### src/rtl/uart_tx_fifo.sv
// UART transmitter with an integrated TX FIFO; frames are sent back-to-back while words are queued.
// Optional parity bit enabled by defining UART_TX_PARITY_EN (PARITY_ODD selects odd parity).
module uart_tx_fifo #(
    parameter int CLK_FREQ   = 100_000_000,
    parameter int BAUD       = 9600,
    parameter int DATA_WIDTH = 8,
    parameter int STOP_BITS  = 1,
    parameter int FIFO_DEPTH = 16,
    parameter int PARITY_ODD = 0
) (
    input  logic                          clk,
    input  logic                          rst,
    input  logic                          wr_en,
    input  logic [DATA_WIDTH-1:0]         wr_data,
    output logic                          full,
    output logic [$clog2(FIFO_DEPTH):0]   fifo_count,
    output logic                          ovf,
    output logic                          tx,
    output logic                          busy
);

    localparam int DIV   = CLK_FREQ / BAUD;
    localparam int CNT_W = $clog2(DIV);
    localparam int PTR_W = $clog2(FIFO_DEPTH);
    localparam int BIT_W = $clog2(DATA_WIDTH + 1);

    localparam logic [CNT_W-1:0] DIV_LAST = CNT_W'(DIV - 1);
    localparam logic [BIT_W-1:0] DW_LAST  = BIT_W'(DATA_WIDTH - 1);
    localparam logic [BIT_W-1:0] SB_LAST  = BIT_W'(STOP_BITS - 1);
    localparam logic [PTR_W:0]   CNT_FULL = (PTR_W + 1)'(FIFO_DEPTH);

    typedef enum logic [2:0] {
        IDLE,
        START,
        DATA,
`ifdef UART_TX_PARITY_EN
        PARITY,
`endif
        STOP
    } state_t;

    state_t                 state_q, state_d;
    logic [CNT_W-1:0]       baud_q, baud_d;
    logic [BIT_W-1:0]       bit_q, bit_d;
    logic [PTR_W-1:0]       wr_ptr_q, wr_ptr_d;
    logic [PTR_W-1:0]       rd_ptr_q, rd_ptr_d;
    logic [PTR_W:0]         count_q, count_d;
    logic                   full_q, full_d;
    logic                   ovf_q, ovf_d;
    logic                   tx_q, tx_d;
    logic                   busy_q, busy_d;

    logic [DATA_WIDTH-1:0]  mem_q [FIFO_DEPTH];
    logic [DATA_WIDTH-1:0]  shift_q;
    logic [DATA_WIDTH-1:0]  shifted;
    logic                   push;
    logic                   pop;
    logic                   baud_tick;

    assign push      = wr_en && !full_q;
    assign baud_tick = (baud_q == DIV_LAST);
    // Word under transmission is held still; the current bit is selected by index.
    assign shifted   = shift_q >> bit_q;

`ifdef UART_TX_PARITY_EN
    logic parity_bit;
    assign parity_bit = (^shift_q) ^ (PARITY_ODD != 0);
`endif

    always_comb begin
        state_d  = state_q;
        baud_d   = baud_q;
        bit_d    = bit_q;
        pop      = 1'b0;

        if (state_q != IDLE) begin
            baud_d = baud_tick ? '0 : baud_q + 1'b1;
        end

        case (state_q)
            IDLE: begin
                baud_d = '0;
                if (count_q != '0) begin
                    pop     = 1'b1;
                    bit_d   = '0;
                    state_d = START;
                end
            end
            START: begin
                if (baud_tick) begin
                    bit_d   = '0;
                    state_d = DATA;
                end
            end
            DATA: begin
                if (baud_tick) begin
                    if (bit_q == DW_LAST) begin
                        bit_d   = '0;
`ifdef UART_TX_PARITY_EN
                        state_d = PARITY;
`else
                        state_d = STOP;
`endif
                    end else begin
                        bit_d = bit_q + 1'b1;
                    end
                end
            end
`ifdef UART_TX_PARITY_EN
            PARITY: begin
                if (baud_tick) begin
                    bit_d   = '0;
                    state_d = STOP;
                end
            end
`endif
            STOP: begin
                if (baud_tick) begin
                    if (bit_q == SB_LAST) begin
                        bit_d = '0;
                        // Chain straight into the next start bit when more words wait.
                        if (count_q != '0) begin
                            pop     = 1'b1;
                            state_d = START;
                        end else begin
                            state_d = IDLE;
                        end
                    end else begin
                        bit_d = bit_q + 1'b1;
                    end
                end
            end
            default: state_d = IDLE;
        endcase
    end

    always_comb begin
        wr_ptr_d = push ? wr_ptr_q + 1'b1 : wr_ptr_q;
        rd_ptr_d = pop  ? rd_ptr_q + 1'b1 : rd_ptr_q;
        count_d  = count_q;
        case ({push, pop})
            2'b10:   count_d = count_q + 1'b1;
            2'b01:   count_d = count_q - 1'b1;
            default: count_d = count_q;
        endcase
        full_d = (count_d == CNT_FULL);
        ovf_d  = wr_en && full_q;
        busy_d = (state_q != IDLE) || (count_q != '0);

        // Line level follows the current state one clock later, from a flop.
        tx_d = 1'b1;
        case (state_q)
            START:   tx_d = 1'b0;
            DATA:    tx_d = shifted[0];
`ifdef UART_TX_PARITY_EN
            PARITY:  tx_d = parity_bit;
`endif
            default: tx_d = 1'b1;
        endcase
    end

    always_ff @(posedge clk or negedge rst) begin
        if (!rst) begin
            state_q  <= IDLE;
            baud_q   <= '0;
            bit_q    <= '0;
            wr_ptr_q <= '0;
            rd_ptr_q <= '0;
            count_q  <= '0;
            full_q   <= 1'b0;
            ovf_q    <= 1'b0;
            tx_q     <= 1'b1;
            busy_q   <= 1'b0;
        end else begin
            state_q  <= state_d;
            baud_q   <= baud_d;
            bit_q    <= bit_d;
            wr_ptr_q <= wr_ptr_d;
            rd_ptr_q <= rd_ptr_d;
            count_q  <= count_d;
            full_q   <= full_d;
            ovf_q    <= ovf_d;
            tx_q     <= tx_d;
            busy_q   <= busy_d;
        end
    end

    // Storage and the registered read into the frame register share one RAM-style process.
    always_ff @(posedge clk) begin
        if (push) begin
            mem_q[wr_ptr_q] <= wr_data;
        end
        if (pop) begin
            shift_q <= mem_q[rd_ptr_q];
        end
    end

    assign full       = full_q;
    assign fifo_count = count_q;
    assign ovf        = ovf_q;
    assign tx         = tx_q;
    assign busy       = busy_q;

endmodule

### config.mk
export PLATFORM = asap7
export DESIGN_NAME = uart_tx_fifo
export DESIGN_NICKNAME = d
export VERILOG_FILES = /design/src/rtl/uart_tx_fifo.sv
export SDC_FILE = /design/constraint.sdc
export NUM_CORES = 1
export LEC_CHECK = 0
export BUFFER_PORTS_ARGS = -buffer_cell BUFx3_ASAP7_75t_R
export CAP_MARGIN = 0
export CORE_MARGIN = 1
export CORE_UTILIZATION = 56
export CORNER = TC
export DETAILED_ROUTE_END_ITERATION = 7
export PLACE_DENSITY = 0.78
export SYNTH_ARGS = -nofsm -noshare
export SYNTH_HDL_FRONTEND = slang
export SYNTH_SLANG_ARGS = --single-unit
### constraint.sdc
# times in ps, capacitances in fF
create_clock -name clk -period 430 [get_ports clk]
set_input_delay 86 -clock clk [delete_from_list [all_inputs] [get_ports clk]]
set_output_delay 86 -clock clk [all_outputs]
set_load 1 [all_outputs]
# Word level (Yosys, flattened, before mapping)

Memories as Yosys holds them, arrays and structs flattened. A register that Yosys moved wholly into a read port is not among the register bits.
Cells that the tools add are included.
W data, S select, Z words.

Register bits: 38
Memory bits (writable): 128
Word-level logic and storage cells: 70
Memories: 1

Add/subtract/negate cells: 6
Equality and inequality tests: 14
Shift operators: 1
Mux-type cells: 26
Reduce and logical (&&, ||, !) cells: 12

Memories:

| name  | depth | width | rd ports | clocked after memory_dff | wr ports | RTL line | RTL |
|---|---|---|---|---|---|---|---|
| mem_q | 16    | 8     | 1        | 1                        | 1        | 53       | `logic [DATA_WIDTH-1:0] mem_q [FIFO_DEPTH];` |

Operators by type and width:

| cell                    | number |
|---|---|
| $mux W14                | 3 |
| $mux W4                 | 6 |
| $mux W3                 | 6 |
| $pmux W4 S4             | 1 |
| $add A14 B1 Y14 const B | 1 |
| $eq A14 B14 Y1 const B  | 1 |
| $add A4 B1 Y4 const B   | 3 |
| $ne A2 B2 Y1 const B    | 6 |
| $pmux W3 S4             | 1 |
| $pmux W5 S2             | 1 |
| $shr A8 B4 Y1           | 1 |
| $eq A3 B2 Y1 const B    | 2 |
| $mux W1                 | 6 |
| $reduce_and A6 Y1       | 1 |
| $add A5 B1 Y5 const B   | 1 |
| $eq A5 B5 Y1 const B    | 1 |
| $reduce_and A5 Y1       | 1 |
| $reduce_bool A5 Y1      | 1 |
| $sub A5 B1 Y5 const B   | 1 |
| $eq A4 B3 Y1 const B    | 1 |
| $logic_not A4 Y1        | 1 |
| $pmux W1 S2             | 2 |
| $reduce_bool A4 Y1      | 1 |
| $eq A3 B1 Y1 const B    | 1 |
| 8 further kinds         | 9 |

# Depth between registers and ports, before layout

Gate-level depths: netlist (run 1).

Word-level depth: 8
Depth in mapped cells: 12
Gate-level depth less buffers: 10

# Least setup slack after synthesis (run 1)

Ideal clock, no wire load.

Kind: register to register
Start point: reg baud_q[0]
End point: reg full_q (netlist: full)
Library setup time: 21.7 ps
Arrival time: 439.4 ps
Setup slack: -31.1 ps
Stages on the path, launching flop included: 12
Clock period less this slack: 461.1 ps
Cell sequence: DFFASRHQNx1 -> OR4x1 -> OR5x2 -> OR3x2 -> AO21x2 -> INVx4 -> FAx1 -> INVx1 -> AND5x1 -> AO221x1 -> BUFx6f -> AND4x2

Longest elaborated chain between the ends: 6

Ends and longest elaborated chain:

| item                                         | RTL line | RTL |
|---|---|---|
| start, declared                              | 43       | `logic [CNT_W-1:0] baud_q, baud_d;` |
| start signal, assigned                       | 176      | `baud_q <= baud_d;` |
| $eq A14 B14 Y1 (*)                           | 61       | `assign baud_tick = (baud_q == DIV_LAST);` |
| $mux W1 (*)                                  | 118      | `if (baud_tick) begin` |
| $pmux W1 S2 (*)                              | 80       | `case (state_q)` |
| $eq A2 B1 Y1 or $eq A2 B2 Y1 (tied branches) | 141      | `case ({push, pop})` |
| $pmux W5 S2 (*)                              | 141      |  |
| named net count_d[4]                         | 47       | `logic [PTR_W:0] count_q, count_d;` |
| $eq A5 B5 Y1 (*)                             | 146      | `full_d = (count_d == CNT_FULL);` |
| named net full_d                             | 48       | `logic full_q, full_d;` |
| end signal, assigned                         | 181      | `full_q <= full_d;` |
| end, declared                                | 48       |  |

The timed path passes the listed nets; every way through them passes the cells marked *.
A chain may end at the register's enable or synchronous reset.

# Worst setup path after layout (run 1)

Start point: reg baud_q[3]
End point: reg full_q (netlist: full)

Longest elaborated chain between the ends: 6

Ends and longest elaborated chain:

| item                                         | RTL line |
|---|---|
| $eq A14 B14 Y1 (*)                           | 61 |
| $mux W1 (*)                                  | 118 |
| $pmux W1 S2 (*)                              | 80 |
| $eq A2 B1 Y1 or $eq A2 B2 Y1 (tied branches) | 141 |
| $pmux W5 S2 (*)                              | 141 |
| $eq A5 B5 Y1 (*)                             | 146 |
| named net full_d                             | 48 |

Marked as above.

==> impl_results.md, run 1 <==
* Share of cells above drive strength 1 at 0.290
* Final setup viols at 0
* Min Tclk post-route at 422 ps
* Hold Vio Cnt, Final at 0
* Vias at 8460
* Largest area contributor in the netlist: DFFHQNx1
* Detail Placement HPWL at 1520 µm
* Global route overflow at 0
* Horiz. Die Dim at 16.8 µm
* Hold Path Class: in -> async
* Vias in the first global route at 7396
* Core Rows at 54
* Cells on worst reg2reg path at 10
* Final ANT Viol Nets at 0
* CTS H-tree lvls at 4
* Max Freq at 2.37 GHz
* Top cells by count, synth: 136 x DFFHQNx1, 127 x NAND2x1, 112 x AO21x1
* I/O Buffers at 19
* Max-slew violations at 0
* Largest net degree at the start of global routing at 58
* Most common cell in the netlist: DFFHQNx1
* Main combinational cell family by area after synthesis: compound AO/OA/AOI/OAI gates
* Vias/cell at 7.65
* Max incr delay on CP at 64 ps
* Slew headroom at 0.448
* Area of the mapped netlist at 123 µm²
* Asr flop ratio synth at 0.214
* GP Congestion at 0.582
* Crit-path slowest cell: DFFASRHQNx1
* Drt wl/cell at 2.10 µm
* Tightest Pin Transition at 177 ps
* Initial Util at 0.572
* Status: finished, final reports clean
* First-pass GRT wire length at 3670 µm
* Worst skew pair latency at 87 ps
* Clk root buf: BUFx4
* Skew final at 7.22 ps
* Pre-Repair DR Iteration Count at 4
* Crit path cell chain: OR4x1 > OR5x2 > OR3x2 > AO21x2 > INVx4 > FAx1 > INVx1 > AND5x1 > AO221x1 > AND4x2
* Worst path required time at 496 ps
* Placed Cells at 1072
* Crit path buffers/inverters at 2
* Top_reg_cell synth: DFFHQNx1
* Startpoint Class: flop
* Post-synthesis sequential area ratio at 0.435
* XOR/XNOR Fraction of Synth Area at 0.0143
* Yosys top cell area share at 0.321
* Top Ports at 20
* Fin cells at 1106
* Buffer depth of the longest clock path at 2
* Die area at 284 µm²
* Tcrit/Tclk final at 0.982
* Compound-gate portion of the synthesized area at 0.243
* WP data arrival at 488 ps
* PostCTS Resize Cnt at 0
* Initial DRC count at 263
* Synthesized area per cell at 0.130 µm²
* Die Ht at 16.8 µm
* Num CTS Buffers at 17
* Synth warnings at 1
* Max-cap violations at 0
* Simple-Gate Fraction of Synth Area at 0.233
* CP max FO at 5
* Pre-CTS worst setup slack at 8.15 ps
* PD cells at 15300 nW/µm²
* Final net count at 997
* Number of cells on the critical path at 10
* Setup TNS at 0 ps
* Filler cells at 1089
* Final WS setup at 7.83 ps
* Synth unique cells at 37
* Area Growth Syn to Fin at 9.57%
* Adder-cell share of the synthesized area at 0.00165
* Total GRT Usage at 0.101
* FF+latch count, synth at 173
* Worst-path clk slew at 22 ps
* VDD IR-drop max at 5.06 mV
* Top post-synthesis cells by area: DFFHQNx1 32%, DFFASRHQNx1 11%, NAND2x1 9.0%, AO21x1 7.9%, OA21x2 6.9%
* Post-Syn Instances at 951
* Clock sink count at 173
* CORE AREA at 216 µm²
* Leak pwr at 118 nW
* Top delay family on crit path: simple AND/OR/NAND/NOR gates
* TritonCTS clock tree: done
* Setup crit end kind: flop
* Drc violations at 0
* Setup CP Type: reg -> reg
* Drt total wl at 2320 µm
* Antenna Cells at 0
-- per-stage QoR --
stage | total power [mW] | utilization | hold slack [ps] | area [µm²]
6_report | 2.07 | 0.627 | 12.0 | 135
5_1_grt | 2.13 | 0.627 | 8.07 | 135
4_1_cts | 2.06 | 0.626 | 12.4 | 135
3_5_place_dp | 1.59 | 0.590 | 64.7 | 127
3_3_place_gp | 1.59 | 0.590 | 64.8 | 127
2_1_floorplan | 1.53 | - | 59.3 | 125
-- final cells by class --
| class | count | area [µm²] | area share |
|---|---|---|---|
| Clock buffer | 22 | 5.19 | 0.0384 |
| Clock inverter | 10 | 2.64 | 0.0195 |
| Inverter | 83 | 3.67 | 0.0272 |
| Multi-Input combinational cell | 622 | 60.6 | 0.448 |
| Sequential cell | 173 | 53.7 | 0.397 |
| Tap cell | 108 | 3.15 | 0.0233 |
| Tie cell | 37 | 1.62 | 0.0120 |
| Timing Repair Buffer | 51 | 4.64 | 0.0343 |
-- logic make-up after synthesis --
logic type | after synthesis
AND/OR/NAND/NOR | 319
XOR/XNOR | 11
adder cells (fa/ha/maj) | 1
buffers and inverters | 155
other | 1
AO/OA/AOI/OAI | 291
flip-flops | 173
-- worst reg2reg max path: stages, from the launching register on --
cell and delay [ps]:
DFFASRHQNx1 64, OR4x1 45, OR5x2 51, OR3x2 42
AO21x2 34, INVx4 10, FAx1 30, INVx1 25
AND5x1 42, AO221x1 25, AND4x2 34
-- layout by cell type (no fill, tap or decap), types with 3 or more instances in the layout --
cell type     count
OAI21x1          23
OAI22x1           3
XNOR2x2           7
BUFx6f            3
AND2x2           35
AND4x1           15
OR3x1            35
OA211x2          63
BUFx10           16
OR2x2             4
AO21x1          112
CKINVDCx5p33      3
NOR2x1           52
AND3x1           30
OR5x1             5
DFFHQNx1        136
XOR2x2            4
AND5x1            3
NAND2x1         127
INVx1            82
BUFx24            4
OA21x2           83
OR4x1             7
DFFASRHQNx1      37
BUFx3            48
CKINVDCx6p67      3
TIEHIx1          37
-- state kept, by name (all words and copies together) (netlist names) --
signal / cells
baud_q: 14
bit_q: 4
busy: 1
fifo_count: 5
full: 1
mem_q: 128
ovf: 1
rd_ptr_q: 4
shift_q: 8
state_q: 2
tx: 1
wr_ptr_q: 4
-- final timing paths --
kind	from	end	slack, ps
worst max-delay path	baud_q[3]$_DFF_PN0_	full$_DFF_PN0_	8
worst min-delay path	rst	baud_q[1]$_DFF_PN0_	12
worst max register to register	baud_q[3]$_DFF_PN0_	full$_DFF_PN0_	8
worst min register to register	mem_q[10][2]$_DFFE_PP_	mem_q[10][2]$_DFFE_PP_	65
max in group asynchronous	rst	tx$_DFF_PN1_	355
min in group clk	wr_en	ovf$_DFF_PN0_	23
-- timing repair --
item                       CTS  global route
hold buffers                 0             0
setup buffers                0             2
setup endpoints to repair    0             1
-- routing by layer --
metal | up-vias | global-route usage | wire, µm
M1 | 3248 | - | -
M2 | 4657 | 0.253 | 916
M3 | 504 | 0.191 | 1090
M4 | 51 | 0.0240 | 261
M5 | 0 | 0.0255 | 58
M6 | 0 | 0 | 0
M7 | - | 0 | 0
-- power by group --
part	switching (mW)	internal [mW]	total, mW
Combinational	0.280	0.373	0.653
Clock	0.208	0.275	0.483
Sequential	0.132	0.800	0.932
Note: power is estimated with default switching activity, not from simulation.
==> run 2: changes to the inputs <==
ABC_AREA = 1   (was default)
==> impl_results.md, run 2 <==
* Filler cells at 1094
* FF/Latch Area at 53.7 µm²
* CP max FO at 5
* Crit-path slowest cell: DFFASRHQNx1
* PostCTS Resize Cnt at 0
* Placed Cells at 1026
* Yosys top cell area share at 0.326
* Max-slew violations at 0
* Top_reg_cell synth: DFFHQNx1
* Drt total wl at 2140 µm
* Initial Util at 0.569
* Crit path buffers/inverters at 3
* Final ANT Viol Nets at 0
* Buffer depth of the longest clock path at 2
* TritonCTS clock tree: done
* CORE AREA at 214 µm²
* Synthesized area per cell at 0.132 µm²
* Top cells by count, synth: 230 x AO21x1, 149 x NOR2x1, 136 x DFFHQNx1
* Fin cells at 1058
* Setup CP Type: reg -> reg
* Synth unique cells at 31
* Startpoint Class: flop
* Crit path cell chain: NOR2x2 > NAND2x2 > INVx2 > NAND2x1 > NOR2x1 > AOI21x1 > NOR2x2 > FAx1 > BUFx3 > NAND3x2 > INVx2 > OAI21x1 > NAND2x2 > NAND2x2 > NOR3x2
* Worst skew pair latency at 88 ps
* Num CTS Buffers at 17
* Status: finished, final reports clean
* Initial DRC count at 173
* Fin util at 0.615
* Vias at 7687
* Die Ht at 16.7 µm
* Most common cell in the netlist: AO21x1
* Total power at 2.01 mW
* I/O Buffers at 19
* Horiz. Die Dim at 16.7 µm
* Clock sink count at 173
* Post-CTS setup buffer count at 0
* Largest regs: mem_q (128), baud_q (14), shift_q (8)
* Asr flop ratio synth at 0.214
* Tightest Pin Transition at 150 ps
* RSZ-0062 raised after global routing: false
* Total GRT Usage at 0.0951
* Final setup viols at 0
* Setup crit end kind: flop
* Drt wl/cell at 2.02 µm
* First-pass GRT wire length at 3480 µm
* Max Freq at 2.45 GHz
* Most frequent CP cell: NAND2x2
* Worst path required time at 495 ps
* FF+latch count, synth at 173
* Synth warnings at 1
* Hold Vio Cnt, Final at 0
* Largest area contributor in the netlist: DFFHQNx1
* Min Tclk post-route at 408 ps
* Leak pwr at 106 nW
* Die area at 280 µm²
* GP Congestion at 0.567
* Worst-path clk slew at 19 ps
* Largest net degree at the start of global routing at 65
* Hold Path Class: in -> async
* VDD IR-drop max at 4.24 mV
* Share of cells above drive strength 1 at 0.134
* Top Ports at 20
* Skew final at 8.09 ps
* WP data arrival at 473 ps
* Post-placement cell area at 124 µm²
* Pre-Repair DR Iteration Count at 4
* Setup TNS at 0 ps
* Detail Placement HPWL at 1400 µm
* Antenna Cells at 0
* Post-synthesis sequential area ratio at 0.441
* Global route overflow at 0
* Area Growth Syn to Fin at 8.07%
* Post-Syn Instances at 920
* Cell area after layout at 132 µm²
* CTS H-tree lvls at 4
* Max incr delay on CP at 75 ps
* Max-cap violations at 0
* PD cells at 15200 nW/µm²
* Top post-synthesis cells by area: DFFHQNx1 33%, AO21x1 17%, DFFASRHQNx1 12%, NOR2x1 11%, AOI21x1 4.4%
* Cts hold-fix bufs at 0
* Area of the mapped netlist at 122 µm²
* Multi-input gate area at 60.5 µm²
* Commonest non-fill, non-tap cell in the layout: AO21x1
* Vias in the first global route at 6982
* Core Rows at 54
* Tcrit/Tclk final at 0.948
* Reg with most FFs: mem_q
* Clk root buf: BUFx4
* Slew headroom at 0.531
* Final net count at 949
* Vias/cell at 7.27
* Commonest non-fill, non-tap cells in the layout: 230 x AO21x1, 149 x NOR2x1, 136 x DFFHQNx1
* Top delay family on crit path: simple AND/OR/NAND/NOR gates
* Max reg flops at 128
* Drc violations at 0
run 2: changes by cell type in the layout (fill, tap and decap cells not counted), moves of 46 or more:
cell     change
AO21x1     +118
NOR2x1      +97
NAND2x1     -85
OA21x2      -80
OA211x2     -51
AOI21x1     +46
run 2: per-stage QoR:
stage / hold WS, ps / setup WS (ps)
floorplan: 49.2 / 34.0
global placement: 51.6 / 30.1
detailed placement: 51.6 / 23.5
CTS: 12.9 / 21.7
global route: 10.2 / 5.76
finish: 12.3 / 22.2
run 2: routing by layer:
metal	wire length, µm	track usage
M7	0	0
M6	0	0
M5	33	0.0216
M4	194	0.0185
M3	1050	0.187
M2	859	0.238
run 2: final timing paths:
kind	startpoint	end	slack (ps)	cells after the start
min reg2reg	shift_q[0]$_DFFE_PP_	shift_q[0]$_DFFE_PP_	51	1
min in group clk	wr_en	ovf$_DFF_PN0_	18	2
max in group asynchronous	rst	tx$_DFF_PN1_	357	1
min	rst	baud_q[7]$_DFF_PN0_	12	1
max reg2reg	baud_q[0]$_DFF_PN0_	full$_DFF_PN0_	22	15
max	baud_q[0]$_DFF_PN0_	full$_DFF_PN0_	22	15
run 2: power breakdown:
part | switching [mW] | total [mW] | internal, mW
clock network | 0.221 | 0.436 | 0.215
registers | 0.161 | 0.979 | 0.817
logic | 0.268 | 0.591 | 0.323
run 2: cell families after synthesis:
family          after synthesis  share of synthesized area
other cells                   1                   0.000359
buf+inv                     120                     0.0619
simple gates                298                      0.234
compound gates              318                      0.249
fa+ha+maj                     1                    0.00168
xor+xnor                      9                     0.0119
flops                       173                      0.441
run 2: layout make-up:
| cell class | count | area share |
|---|---|---|
| flip-flops and latches | 173 | 0.408 |
| clock inverters | 14 | 0.0277 |
| multi-input cells | 626 | 0.460 |
| clock buffers | 18 | 0.0289 |
| repair buffers | 31 | 0.0215 |
| well taps | 108 | 0.0239 |
| tie cells | 37 | 0.0123 |
| inverters | 51 | 0.0179 |
==> run 3: changes to the inputs <==
--- a/config.mk
+++ b/config.mk
@@ -15,2 +15,3 @@
 export PLACE_DENSITY = 0.78
+export SETUP_SLACK_MARGIN = 50.0
 export SYNTH_ARGS = -nofsm -noshare
--- a/constraint.sdc
+++ b/constraint.sdc
@@ -4,2 +4,2 @@
 set_output_delay 86 -clock clk [all_outputs]
-set_load 1 [all_outputs]
+set_load 0.5 [all_outputs]
==> impl_results.md, run 3 (synthesis results as in run 2) <==
* Worst skew pair latency at 90 ps
* Crit path cell chain: NAND2x1 > NOR2x1 > NAND2x1 > NOR2x1 > AOI21x1 > NOR2x2 > FAx1 > BUFx3 > NAND3x2 > INVx2 > OAI21x1 > NAND2x2 > NAND2x2 > NOR3x2
* Antenna Cells at 0
* Drt total wl at 2110 µm
* Reg with most FFs: mem_q
* Max-cap violations at 0
* Detail Placement HPWL at 1360 µm
* Core Rows at 54
* CTS H-tree lvls at 4
* Worst path required time at 497 ps
* Leak pwr at 109 nW
* Total GRT Usage at 0.0923
* Slew headroom at 0.522
* Cts hold-fix bufs at 0
* Status: finished, final reports clean
* TritonCTS clock tree: done
* Buffer depth of the longest clock path at 2
* Setup crit end kind: flop
* VDD IR-drop max at 4.13 mV
* WP data arrival at 437 ps
* Largest regs: mem_q (128), baud_q (14), shift_q (8)
* PD cells at 14900 nW/µm²
* Placed Cells at 1025
* Final net count at 969
* Final ANT Viol Nets at 0
* Global route overflow at 0
* Drt wl/cell at 1.95 µm
* Fin cells at 1078
* Num CTS Buffers at 17
* GP Congestion at 0.562
* Clock sink count at 173
* Initial DRC count at 139
* CORE AREA at 214 µm²
* Commonest non-fill, non-tap cell in the layout: AO21x1
* Drc violations at 0
* Max incr delay on CP at 73 ps
* R2R Setup Slk at 61 ps
* Largest net degree at the start of global routing at 65
* Share of cells above drive strength 1 at 0.152
* Setup CP Type: reg -> reg
* Die Ht at 16.7 µm
* Initial Util at 0.569
* Tcrit/Tclk final at 0.859
* Post-placement cell area at 124 µm²
* Min Tclk post-route at 369 ps
* CP max FO at 4
* Vias in the first global route at 6959
* Vias at 7804
* Max reg flops at 128
* Tightest Pin Transition at 153 ps
* Die area at 280 µm²
* Skew final at 10.0 ps
* Final setup viols at 0
* Worst-path clk slew at 19 ps
* Max-slew violations at 0
* First-pass GRT wire length at 3390 µm
* Setup TNS at 0 ps
* Hold Path Class: in -> async
* PostCTS Resize Cnt at 0
* Max Freq at 2.71 GHz
* Clk root buf: BUFx4
* Cell area after layout at 132 µm²
* Commonest non-fill, non-tap cells in the layout: 230 x AO21x1, 149 x NOR2x1, 136 x DFFHQNx1
* Startpoint Class: flop
* Hold Vio Cnt, Final at 0
* Vias/cell at 7.24
* I/O Buffers at 19
* Crit-path slowest cell: DFFASRHQNx1
* RSZ-0062 raised after global routing: true
* Area Growth Syn to Fin at 8.76%
* Horiz. Die Dim at 16.7 µm
* Pre-Repair DR Iteration Count at 3
* Top Ports at 20
## run 3: worst paths after layout
path	from	to	cells after the start
worst max-delay path	baud_q[12]$_DFF_PN0_	full$_DFF_PN0_	14
worst min-delay path	rst	baud_q[6]$_DFF_PN0_	1
worst max register to register	baud_q[12]$_DFF_PN0_	full$_DFF_PN0_	14
worst min register to register	shift_q[4]$_DFFE_PP_	shift_q[4]$_DFFE_PP_	1
max in group asynchronous	rst	tx$_DFF_PN1_	1
min in group clk	wr_en	ovf$_DFF_PN0_	2
## run 3: routing by layer
metal | track usage | wire (µm)
M3 | 0.188 | 1050
M6 | 0 | 0
M4 | 0.0196 | 176
M7 | 0 | 0
M2 | 0.224 | 854
M5 | 0.0176 | 24
## run 3: where the power goes
group | switching (mW) | internal [mW] | total [mW]
Clock | 0.213 | 0.188 | 0.401
Combinational | 0.268 | 0.331 | 0.598
Sequential | 0.158 | 0.817 | 0.976
## run 3: critical path, delay by kind of cell (launching register included)
kind,cells,cell delay [ps]
compound gates,2,38
flops,1,73
simple gates,9,150
fa+ha+maj,1,41
buf+inv,2,44
## run 3: per-stage QoR
| step | hold WS, ps | power, mW | worst slack [ps] | utilization |
|---|---|---|---|---|
| final | 9.31 | 1.98 | 60.7 | 0.618 |
| after global routing | 6.66 | 2.04 | 44.8 | 0.618 |
| after global placement | 50.7 | 1.57 | 30.1 | 0.580 |
| after CTS | 14.5 | 1.97 | 52.1 | 0.614 |
| after floorplan | 49.2 | 1.52 | 34.1 | - |
| after detailed placement | 51.8 | 1.58 | 21.6 | 0.580 |
## run 3: final cells by class
type | count | area (µm²)
Clock buffer | 17 | 3.37
Clock inverter | 15 | 3.12
Fill cell | 1078 | 81.7
Inverter | 51 | 2.36
Multi-Input combinational cell | 626 | 60.5
Sequential cell | 173 | 53.7
Tap cell | 108 | 3.15
Tie cell | 37 | 1.62
Timing Repair Buffer | 51 | 4.64
## run 3: timing repair
action,in CTS,in global routing
setup buffers,9,12
endpoints found under the setup margin,3,3
pin swaps,2,5
